[src/rtl/voice_ram_scanner.sv]
// voice_ram_scanner
//   Sweeps entries 0..num_entries-1 of the voice-state RAM once per
//   sample_tick. Each word is registered and offered downstream on a
//   valid/ready stream. The scanner owns the RAM's single address port.
//   Host masked writes are muxed onto that port with absolute priority,
//   so they are never stalled.
//
//   Stream handshake: a beat transfers on any rising edge where both
//   out_valid and out_ready are high. Once out_valid is raised, it stays
//   high, and out_data/out_index/out_last stay stable, until that
//   transfer. Only reset can drop it earlier.
//
// Ports
//   clk, rst_n            clock, asynchronous active-low reset
//   sample_tick           one-cycle frame start strobe
//   host_addr/din/mask/we host masked write request (always accepted)
//   ram_addr/din/mask/we  RAM port (host_addr when host_we, else idx)
//   ram_dout              RAM combinational read data for ram_addr
//   out_data/index/last   registered beat, its index, last-entry flag
//   out_valid, out_ready  stream handshake
//   busy                  frame in progress (state != IDLE)
//   overrun               sticky: tick seen while busy; cleared by reset
module voice_ram_scanner #(
  parameter int addr_width  = 8,
  parameter int data_width  = 8,
  parameter int num_entries = 16
) (
  input  logic                  clk,
  input  logic                  rst_n,
  input  logic                  sample_tick,
  input  logic [addr_width-1:0] host_addr,
  input  logic [data_width-1:0] host_din,
  input  logic [data_width-1:0] host_mask,
  input  logic                  host_we,
  output logic [addr_width-1:0] ram_addr,
  output logic [data_width-1:0] ram_din,
  output logic [data_width-1:0] ram_mask,
  output logic                  ram_we,
  input  logic [data_width-1:0] ram_dout,
  output logic [data_width-1:0] out_data,
  output logic [addr_width-1:0] out_index,
  output logic                  out_last,
  output logic                  out_valid,
  input  logic                  out_ready,
  output logic                  busy,
  output logic                  overrun
);

  typedef enum logic [1:0] {
    IDLE    = 2'd0,
    FETCH   = 2'd1,
    PRESENT = 2'd2
  } state_t;

  localparam logic [addr_width-1:0] last_idx = addr_width'(num_entries - 1);
  localparam logic [addr_width-1:0] one_idx  = addr_width'(1);

  state_t                state;
  state_t                state_nxt;
  logic [addr_width-1:0] idx;

  // Control strobes decoded by the FSM for the datapath register block.
  logic start_frame;
  logic capture;
  logic release_beat;
  logic advance;

  // Host always wins the address port. A FETCH that collides with a
  // host write simply waits, so the data it then reads includes the write.
  assign ram_addr = host_we ? host_addr : idx;
  assign ram_din  = host_din;
  assign ram_mask = host_mask;
  assign ram_we   = host_we;

  assign busy = (state != IDLE);

  always_ff @(posedge clk or negedge rst_n) begin
    if (!rst_n) begin
      state <= IDLE;
    end else begin
      state <= state_nxt;
    end
  end

  always_comb begin
    state_nxt    = state;
    start_frame  = 1'b0;
    capture      = 1'b0;
    release_beat = 1'b0;
    advance      = 1'b0;
    case (state)
      IDLE: begin
        if (sample_tick) begin
          start_frame = 1'b1;
          state_nxt   = FETCH;
        end
      end
      FETCH: begin
        if (!host_we) begin
          capture   = 1'b1;
          state_nxt = PRESENT;
        end
      end
      PRESENT: begin
        if (out_valid && out_ready) begin
          release_beat = 1'b1;
          if (out_last) begin
            state_nxt = IDLE;
          end else begin
            advance   = 1'b1;
            state_nxt = FETCH;
          end
        end
      end
      default: state_nxt = IDLE;
    endcase
  end

  always_ff @(posedge clk or negedge rst_n) begin
    if (!rst_n) begin
      idx       <= '0;
      out_data  <= '0;
      out_index <= '0;
      out_last  <= 1'b0;
      out_valid <= 1'b0;
      overrun   <= 1'b0;
    end else begin
      // advance is never raised on the last entry, so idx cannot wrap
      // even when num_entries covers the whole address space.
      if (start_frame) begin
        idx <= '0;
      end else if (advance) begin
        idx <= idx + one_idx;
      end

      if (capture) begin
        out_data  <= ram_dout;
        out_index <= idx;
        out_last  <= (idx == last_idx);
        out_valid <= 1'b1;
      end else if (release_beat) begin
        out_valid <= 1'b0;
      end

      // Any tick outside IDLE is dropped and flagged, including one that
      // coincides with the final handshake.
      if (sample_tick && (state != IDLE)) begin
        overrun <= 1'b1;
      end
    end
  end

endmodule

[config.mk]
export PLATFORM = ihp-sg13g2
export DESIGN_NAME = voice_ram_scanner
export DESIGN_NICKNAME = d
export VERILOG_FILES = /design/src/rtl/voice_ram_scanner.sv
export SDC_FILE = /design/constraint.sdc
export NUM_CORES = 1
export LEC_CHECK = 0
export ABC_AREA = 1
export BUFFER_PORTS_ARGS = -buffer_cell sg13g2_buf_4
export CELL_PAD_IN_SITES_DETAIL_PLACEMENT = 0
export CELL_PAD_IN_SITES_GLOBAL_PLACEMENT = 1
export CORE_MARGIN = 20
export CORE_UTILIZATION = 34
export CTS_CLUSTER_SIZE = 6
export DETAILED_ROUTE_END_ITERATION = 12
export GPL_ROUTABILITY_DRIVEN = 0
export PLACE_DENSITY = 0.81
export SYNTH_ARGS = -nofsm -noshare
export SYNTH_HDL_FRONTEND = slang
export SYNTH_SLANG_ARGS = --single-unit
[constraint.sdc]
create_clock -name clk -period 1.1 [get_ports clk]
set_clock_uncertainty 0.05 [all_clocks]
set_input_delay 0.055 -clock clk [delete_from_list [all_inputs] [get_ports clk]]
set_output_delay 0.055 -clock clk [all_outputs]
set_load 0.05 [all_outputs]
==> results.cfg, run 1 <==
[status]
status = completed

[clock_network]
cts_tree = done
insertion_delay_ns = 0.22
cts_hold_buf = 10
cts_buffer_depth = 2
cts.clk_slew.worst_paths_ns = 0.04
cts-root-buf = buf_4
cts.htree.levels = 3
cts-resized-gates = 0
cts_setup_buffers = 0
clock-sinks = 29
cts_inserted_buffers = 9

[critical_path]
critPathCaptureType = register
critPathKind = register to register
cp-start-kind = register
crit_arrival_ns = 1.04
cp_data_required_time_ns = 1.14
cp_slowest_stage_delay_ns = 0.19
path_common_cell = buf_1
ff2ff_setup_slack_ns = 0.1
cp_slowest_cell = dfrbpq_1
cp_cell_sequence = inv_2 > nor3_2 > buf_1 > buf_1 > nor2_1 > a21oi_1
reg2reg_depth = 6
worstSetupStartpoint = state[0]
reg2reg_from = state[0]
r2r_end = out_index[3]
path_max_fanout = 8

[finish]
design_area_um2 = 3450
layout-drive-gt1-share_pct = 29.6
area_delta_synth_final_pct = 35.3
n_antenna_cell = 0
fin_nets = 252

[sta]
period_share_pct = 91.2
fmax_mhz = 997
period_minus_slack_ns = 1.00
worst_slew_pin_slew_ns = 0.216
drv_fanout = 0
hold_viol = 0
tns_ns = 0
setup_viol = 0
relSlewSlack_pct = 91.4
rsz0062_at_grt = no
slew_violations = 0

[drt]
first_pass_iters = 3
ant_nets = 0
metal2_length_um = 2770
route.vias.total = 1129
routed_wl_um = 5070
drc = 0
routed-wl-metal3_um = 2250
wl_per_cell_um = 23.5
wl_metal4_um = 55
viasPerCell = 5.23
drt-initial-drc-count = 29

[placement]
io_buffer_count = 49
dp_hpwl_um = 4080
placed_area_um2 = 3140

[synth]
ys_ff_latch = 29
syn_inst = 155
synth_comb_area_leader = simple AND/OR/NAND/NOR gates
syn_nets = 192
synth_compound_area_share_pct = 8.47
synth-simple-area-share_pct = 18.6
synth_ff_type = dfrbpq_1
ys_types = 17
muxShareOfSynthArea_pct = 5.69
synth_xor_area_share_pct = 0
seq_area_frac_synth_pct = 55.7
yosysWarningCount = 1
netlist_area_um2 = 2550
syn_avg_cell_area_um2 = 16.4

[floorplanning]
chipHeight_um = 127
io_pins = 82
well_tap_count = 0
core_um2 = 7190
dieWidth_um = 127
die_area_um2 = 16000
initial_core_util_pct = 35.5
rows = 22

[pwr]
power_density_nw_per_um2 = 1200
vdd_drop_max_v = 0.00349
leakagePower_nw = 257
finalPower_mw = 4.15

[flow_run]
maxCapViolations = 0

[global_routing]
grtUsageTotal_pct = 4.64
grt_pass1_wl_um = 7880
antenna_found_initial = 0
grt_max_degree = 9
grt_pass1_vias = 1210
globalRouteOverflowTotal = 0

[min_path]
min_to = out_valid
hp-start = out_ready
hold_depth = 4
hold_class = input port to register
[sequential cells by signal (all words and copies together), names as in the netlist]
register and count:
idx 8, out_data 8, out_index 8, state 2, out_last 1, out_valid 1
overrun 1
[metal layers]
metal / global-route usage, % / share of wire (%) / up-vias
Metal2: 12.0 / 55 / 485
Metal4: 0.0596 / 1.1 / 0
Metal5: 0 / 0 / -
Metal1: - / - / 632
Metal3: 7.11 / 44 / 12
[metrics by stage]
step                setup slack, ns  hold slack, ns  std cells  utilization [%]
finish                       0.0967          0.0329        216             48.0
global route                 0.0334          0.0345        216             48.0
global placement              0.173          0.0602        194             43.7
floorplan                    0.0338           0.102        155                -
CTS                          0.0973          0.0260        216             48.0
detailed placement            0.113          0.0602        194             43.7
[worst max-delay path, delay by kind of cell (launching register included)]
family,cells,cell delay [ns]
flops,1,0.19
simple gates,2,0.20
buf+inv,3,0.35
compound gates,1,0.08
[cells in the mapped netlist (3+ instances only)]
library cell	count	area share (%)
nor2_1	23	6.5
inv_2	3	0.85
o21ai_1	10	3.6
inv_1	13	2.8
nand3_1	6	2.1
buf_1	18	5.1
nor3_1	8	2.8
mux2_1	8	5.7
buf_8	3	2.8
nand2_1	16	4.6
a21oi_1	11	3.9
dfrbpq_1	29	56
[final cells by class]
cell class	count	area, um^2
Clock buffer	9	131
Inverter	16	92.5
Clock inverter	3	16.3
Fill cell	432	3740
Sequential cell	29	1420
Multi-Input combinational cell	89	835
Timing Repair Buffer	70	954
[kinds of logic (layout without fill, tap and decap cells)]
logic type	after synthesis	in the layout
and+or+nand+nor	58	58
muxes	8	8
DFF	29	29
buffers and inverters	37	98
AOI/OAI and AO/OA	23	23
[power breakdown]
part / switching [mW] / internal (mW)
clock network: 0.251 / 0.306
logic: 0.944 / 0.600
registers: 0.131 / 1.92
[worst max-delay path by stage]
stage                    to  slack [ns]
6_report       out_index[3]         0.1
3_3_place_gp   out_index[1]        0.17
5_1_grt        out_index[3]        0.03
2_1_floorplan        idx[6]        0.03
3_5_place_dp   out_index[3]        0.11
4_1_cts        out_index[3]         0.1
[cells in the final DEF, fill, tap and decap left out]
cell / instances
buf_4: 58
dfrbpq_1: 29
nor2_1: 23
inv_1: 16
nand2_1: 16
a21oi_1: 11
buf_1: 11
o21ai_1: 10
dlygate4sd3_1: 10
mux2_1: 8
nor3_1: 8
nand3_1: 6
inv_2: 3
nor3_2: 2
a21o_1: 2
nand2_2: 1
nor2b_1: 1
nand4_1: 1
(Power assumes the default switching activity.)
==> run 2: changes to the inputs <==
--- a/config.mk
+++ b/config.mk
@@ -7,14 +7,13 @@
 export LEC_CHECK = 0
 export ABC_AREA = 1
 export BUFFER_PORTS_ARGS = -buffer_cell sg13g2_buf_4
-export CELL_PAD_IN_SITES_DETAIL_PLACEMENT = 0
-export CELL_PAD_IN_SITES_GLOBAL_PLACEMENT = 1
 export CORE_MARGIN = 20
-export CORE_UTILIZATION = 34
+export CORE_UTILIZATION = 46
 export CTS_CLUSTER_SIZE = 6
 export DETAILED_ROUTE_END_ITERATION = 12
 export GPL_ROUTABILITY_DRIVEN = 0
-export PLACE_DENSITY = 0.81
+export PLACE_DENSITY = 0.82
+export SLEW_MARGIN = 20
 export SYNTH_ARGS = -nofsm -noshare
 export SYNTH_HDL_FRONTEND = slang
 export SYNTH_SLANG_ARGS = --single-unit
==> run 2 against run 1 <==
  * Sequential power about the same
  * Fmax increased by 0.69%
  * Hold slack got worse by 0.0049 ns
  * Sequential cell count unchanged
  * Global-route usage increased by 1.9 points
  * Worst setup slack improved by 0.0069 ns
  * Clock-buffer cell count unchanged
  * Wire length increased by 15%
  * Via count increased by 7.5%
  * Design area increased by 0.11%
  * First-iteration DRC count increased by 24%
  * Total power increased by 1.0%
  * Critical path type unchanged
  * Largest cell class unchanged
==> results.cfg, run 2 (same netlist as run 1, synthesis figures left out) <==
[finish]
design_area_um2 = 3450
area_delta_synth_final_pct = 35.4
largestRegisters = idx: 8 flops, out_data: 8 flops, out_index: 8 flops
final_core_util_pct = 68.7
n_antenna_cell = 0
fin_nets = 252
mostFrequentLayoutCell = buf_4
final_cell_mix = 58 x buf_4, 29 x dfrbpq_1, 23 x nor2_1, 16 x inv_1, 16 x nand2_1
fin_cells = 216
layout-drive-gt1-share_pct = 30.6

[clock_network]
insertion_delay_ns = 0.22
cts_buffer_depth = 2
cts_tree = done
cts_setup_buffers = 0
cts-resized-gates = 0
cts_inserted_buffers = 9
cts.htree.levels = 3
cts.clk_slew.worst_paths_ns = 0.04
cts-root-buf = buf_4
clock-sinks = 29

[global_routing]
antenna_found_initial = 0
grtUsageTotal_pct = 6.59
grt_max_degree = 9
grt_pass1_wl_um = 8920
use_metal3_pct = 9.11
globalRouteOverflowTotal = 0
metal2_usage_pct = 18.1
grt-busiest-layer = Metal2
grt_pass1_vias = 1255
grt_use_metal4_pct = 0.336

[critical_path]
cp_slowest_cell = dfrbpq_1
critPathBufInv = 0
ff2ff_setup_slack_ns = 0.10
r2r_end = idx[6]
cp-start-kind = register
critPathKind = register to register
critPathCaptureType = register
cp_slowest_stage_delay_ns = 0.22
reg2reg_depth = 6
path_max_fanout = 4
reg2reg_from = idx[1]
crit_arrival_ns = 1.03
cp_top_family = simple AND/OR/NAND/NOR gates
path_common_cell = nor2_1
cp_data_required_time_ns = 1.13
cp_cell_sequence = nand2_1 > nor2_1 > nand3_1 > nor2_1 > nor2_1 > nor3_1

[floorplanning]
dieWidth_um = 114
die_area_um2 = 13100
chipHeight_um = 114
rows = 18
io_pins = 82
core_um2 = 5030
well_tap_count = 0
initial_core_util_pct = 50.7

[placement]
place_inst = 194
io_buffer_count = 49
dp_hpwl_um = 4720
placed_area_um2 = 3140

[sta]
setup_viol = 0
period_share_pct = 90.6
hold_viol = 0
period_minus_slack_ns = 0.996
worst_slew_pin_slew_ns = 0.223
rsz0062_at_grt = no
drv_fanout = 0
tns_ns = 0
fmax_mhz = 1000
slew_violations = 0
relSlewSlack_pct = 91.1

[drt]
wl_per_cell_um = 26.9
first_pass_iters = 4
route.vias.total = 1214
drt-initial-drc-count = 36
routed_wl_um = 5810
viasPerCell = 5.62
drc = 0
ant_nets = 0

[status]
status = completed

[pwr]
vdd_drop_max_v = 0.00515
power_density_nw_per_um2 = 1220
leakagePower_nw = 128

[min_path]
hp-start = out_ready
hold_class = input port to register
min_to = out_valid
hold_depth = 4

[flow_run]
maxCapViolations = 0
[run 2: cell types whose count changed in the layout (fill, tap and decap cells not counted)]
| cell | delta |
|---|---|
| buf_2 | +2 |
| buf_1 | -2 |
[run 2: layout make-up]
class / count / area [um^2]
sequential: 29 / 1420
multi-input combinational: 89 / 835
clock buffer: 9 / 131
fill: 238 / 1580
clock inverter: 3 / 16.3
inverter: 16 / 92.5
timing repair buffer: 70 / 958
[run 2: stage by stage]
step / hold slack, ns / power (mW) / setup WS, ns
2_1_floorplan: 0.102 / 3.09 / 0.0338
3_3_place_gp: 0.0602 / 3.59 / 0.224
3_5_place_dp: 0.0602 / 3.63 / 0.121
4_1_cts: 0.0260 / 4.23 / 0.109
5_1_grt: 0.0266 / 4.38 / 0.00187
6_report: 0.0280 / 4.20 / 0.104
[run 2: worst max-delay path by stage]
stage / startpoint / to / slack, ns / cells after the start
finish: idx[1] / idx[6] / 0.10 / 6
global route: idx[0] / idx[6] / 0.002 / 6
CTS: idx[1] / idx[6] / 0.11 / 6
detailed placement: idx[1] / idx[6] / 0.12 / 6
global placement: idx[1] / idx[6] / 0.22 / 6
floorplan: out_valid / idx[6] / 0.03 / 6
[run 2: per-layer routing]
metal,up-vias,wire [um]
Metal4,0,177
Metal1,632,-
Metal3,40,2400
Metal2,542,3240
Metal5,-,0
[run 2: worst min-delay path, stage by stage]
cell and delay (ns):
buf_4 0.06, inv_1 0.03, o21ai_1 0.06, nand2_1 0.03
[run 2: power by group]
group	internal (mW)	switching [mW]	total [mW]
Combinational	0.604	0.970	1.57
Sequential	1.92	0.139	2.06
Clock	0.306	0.256	0.563
[run 2: repair_timing]
item                                    in CTS  in global routing
hold buffers                                10                  0
hold endpoints to repair                    10                  0
endpoints found under the setup margin       0                  0
==> run 3: changes to the inputs <==
--- a/config.mk
+++ b/config.mk
@@ -5,8 +5,8 @@
 export SDC_FILE = /design/constraint.sdc
 export NUM_CORES = 1
 export LEC_CHECK = 0
-export ABC_AREA = 1
 export BUFFER_PORTS_ARGS = -buffer_cell sg13g2_buf_4
+export CAP_MARGIN = 30
 export CORE_MARGIN = 20
 export CORE_UTILIZATION = 46
 export CTS_CLUSTER_SIZE = 6
==> run 3 against run 2 <==
  * Wire length shrank 10%
  * Combinational power shrank 17%
  * Sequential cell count is the same
  * Design area grew 4.0%
  * Clock-buffer cell count grew 3
  * Sequential power shrank 8%
  * Clock power grew 6.9%
  * Cell count shrank 8.8%
  * Fmax shrank 7.2%
  * Critical path depth shrank 2
  * Core utilization grew 3.2 points
  * First-iteration DRC count grew 53%
  * Largest cell class unchanged
  * Highest routed layer unchanged
==> results.cfg, run 3 <==
[synth]
netlist_area_um2 = 2520
ys_ff_latch = 29
seq_area_frac_synth_pct = 56.5
synth.most_common_cell = dfrbpq_1
syn_avg_cell_area_um2 = 19.8
ys_types = 23
yosysWarningCount = 1
synth.top_cell.area_share_pct = 56.5
synth_ff_type = dfrbpq_1
syn_nets = 164
synth.area.top_cells = dfrbpq_1 56%, mux2_1 15%, buf_1 5.2%
yosys.area.top_type = dfrbpq_1
synth_top_cells_by_count = 29 x dfrbpq_1, 21 x mux2_1, 18 x buf_1, 8 x nor2_1, 7 x nand2_1
syn_inst = 127

[drt]
metal2_length_um = 3190
wl_metal4_um = 107
viasPerCell = 5.53
route.vias.total = 1090
first_pass_iters = 4
drt-initial-drc-count = 55
routed_wl_um = 5220
wl_per_cell_um = 26.5
drc = 0
ant_nets = 0
routed-wl-metal3_um = 1920

[clock_network]
insertion_delay_ns = 0.21
cts.clk_slew.worst_paths_ns = 0.04
cts-root-buf = buf_4
cts_inserted_buffers = 9
clock-sinks = 29
cts_buffer_depth = 2
cts_tree = done
cts.htree.levels = 3

[critical_path]
crit_arrival_ns = 1.10
worstSetupStartpoint = state[0]
reg2reg_from = state[0]
crit_path_end = idx[7]
cp-start-kind = register
critPathCaptureType = register
reg2reg_depth = 4
cp_data_required_time_ns = 1.13
r2r_end = idx[7]
cp_slowest_cell = or4_1
critPathBufInv = 0
cp_cell_sequence = nand2b_2 > or4_1 > or3_1 > a21oi_1
critPathKind = register to register
path_max_fanout = 8
cp_top_family = simple AND/OR/NAND/NOR gates
ff2ff_setup_slack_ns = 0.03
crit_cells = 4
cp_slowest_stage_delay_ns = 0.26

[sta]
fmax_mhz = 932
relSlewSlack_pct = 86.3
period_minus_slack_ns = 1.07
finalWorstSetupSlack_ns = 0.0268
setup_viol = 0
hold_viol = 0
drv_fanout = 0
slew_violations = 0
worst_slew_pin_slew_ns = 0.342
period_share_pct = 97.6
whs_ns = 0.0600

[global_routing]
globalRouteOverflowTotal = 0
antenna_found_initial = 0
grtUsageTotal_pct = 5.73
grt_pass1_wl_um = 7730
grt_pass1_vias = 1128
grt_max_degree = 9

[finish]
fillerInstances = 207
area_delta_synth_final_pct = 42.7
final_cell_mix = 58 x buf_4, 25 x dfrbpq_1, 21 x mux2_1, 17 x buf_1, 10 x dlygate4sd3_1
fin_nets = 230
mostFrequentLayoutCell = buf_4
seq_area_um2 = 1430
layout-drive-gt1-share_pct = 36.0
multi_input_area_um2 = 929
n_antenna_cell = 0
largestRegisters = idx: 8 flops, out_data: 8 flops, out_index: 8 flops
design_area_um2 = 3590

[min_path]
hold_class = input port to primary output

[pwr]
internal_power_mw = 2.70
power_density_nw_per_um2 = 1060
vdd_drop_max_v = 0.0157
p_comb_share_pct = 34.5
leakagePower_nw = 123
switching_share_pct = 28.8
power.switching_mw = 1.09
seq_power_share_pct = 49.7
power.clock.fraction_pct = 15.8

[placement]
placed_area_um2 = 3190
dp_slack_ns = 0.0381
dp_hpwl_um = 4140
io_buffer_count = 49

[floorplanning]
initial_core_util_pct = 50.4
well_tap_count = 0
rows = 18
die_area_um2 = 13000
io_pins = 82
dieWidth_um = 114
core_um2 = 5000
chipHeight_um = 114

[status]
status = completed

[flow_run]
maxCapViolations = 0
run 3: cells by family after synthesis:
| group | count (synthesis) | share of synthesized area [%] |
|---|---|---|
| AOI/OAI and AO/OA | 11 | 4.25 |
| and+or+nand+nor | 30 | 10.7 |
| buffers and inverters | 27 | 7.79 |
| muxes | 23 | 16.7 |
| xor gates and xnor gates | 7 | 4.04 |
| DFF | 29 | 56.5 |
run 3: per-layer routing:
metal | track usage [%] | vias up | part of all wire (%)
Metal4 | 0.264 | 0 | 2.1
Metal2 | 15.8 | 489 | 61
Metal1 | - | 573 | -
Metal5 | 0 | - | 0
Metal3 | 7.92 | 28 | 37
run 3: metrics by stage:
| stage | total power, mW | TNS (ns) | utilization, % | instances |
|---|---|---|---|---|
| final | 3.80 | 0 | 71.9 | 197 |
| after global routing | 3.94 | -0.00499 | 71.9 | 197 |
| after CTS | 3.79 | 0 | 70.4 | 192 |
| after detailed placement | 3.17 | 0 | 63.8 | 167 |
| after global placement | 3.14 | 0 | 63.8 | 167 |
| after floorplan | 2.73 | 0 | - | 127 |
run 3: repair_timing:
action,in CTS,in global routing
hold endpoints to repair,12,0
hold buffers,10,0
setup buffers,0,5
gates resized for setup,0,6
endpoints found under the setup margin,0,10
run 3: worst min path at each step:
stage	start	end	cells after the start
6_report	host_din[0]	ram_din[0]	0
5_1_grt	host_mask[0]	ram_mask[0]	0
4_1_cts	host_mask[1]	ram_mask[1]	0
3_3_place_gp	host_mask[1]	ram_mask[1]	0
2_1_floorplan	rst_n	idx[0]	0
3_5_place_dp	host_mask[1]	ram_mask[1]	0
run 3: power groups by stage:
stage | Clock (mW) | Sequential (mW) | Combinational (mW)
5_1_grt | 0.661 | 1.91 | 1.37
4_1_cts | 0.610 | 1.89 | 1.30
3_5_place_dp | 0 | 1.90 | 1.27
6_report | 0.602 | 1.89 | 1.31
3_3_place_gp | 0 | 1.89 | 1.25
2_1_floorplan | 0 | 2.19 | 0.538
run 3: final cells by class:
class	instances	share of cell area, %
Sequential cell	29	39.8
Clock buffer	12	4.24
Clock inverter	3	0.455
Inverter	6	0.910
Multi-Input combinational cell	71	25.9
Timing Repair Buffer	76	28.8
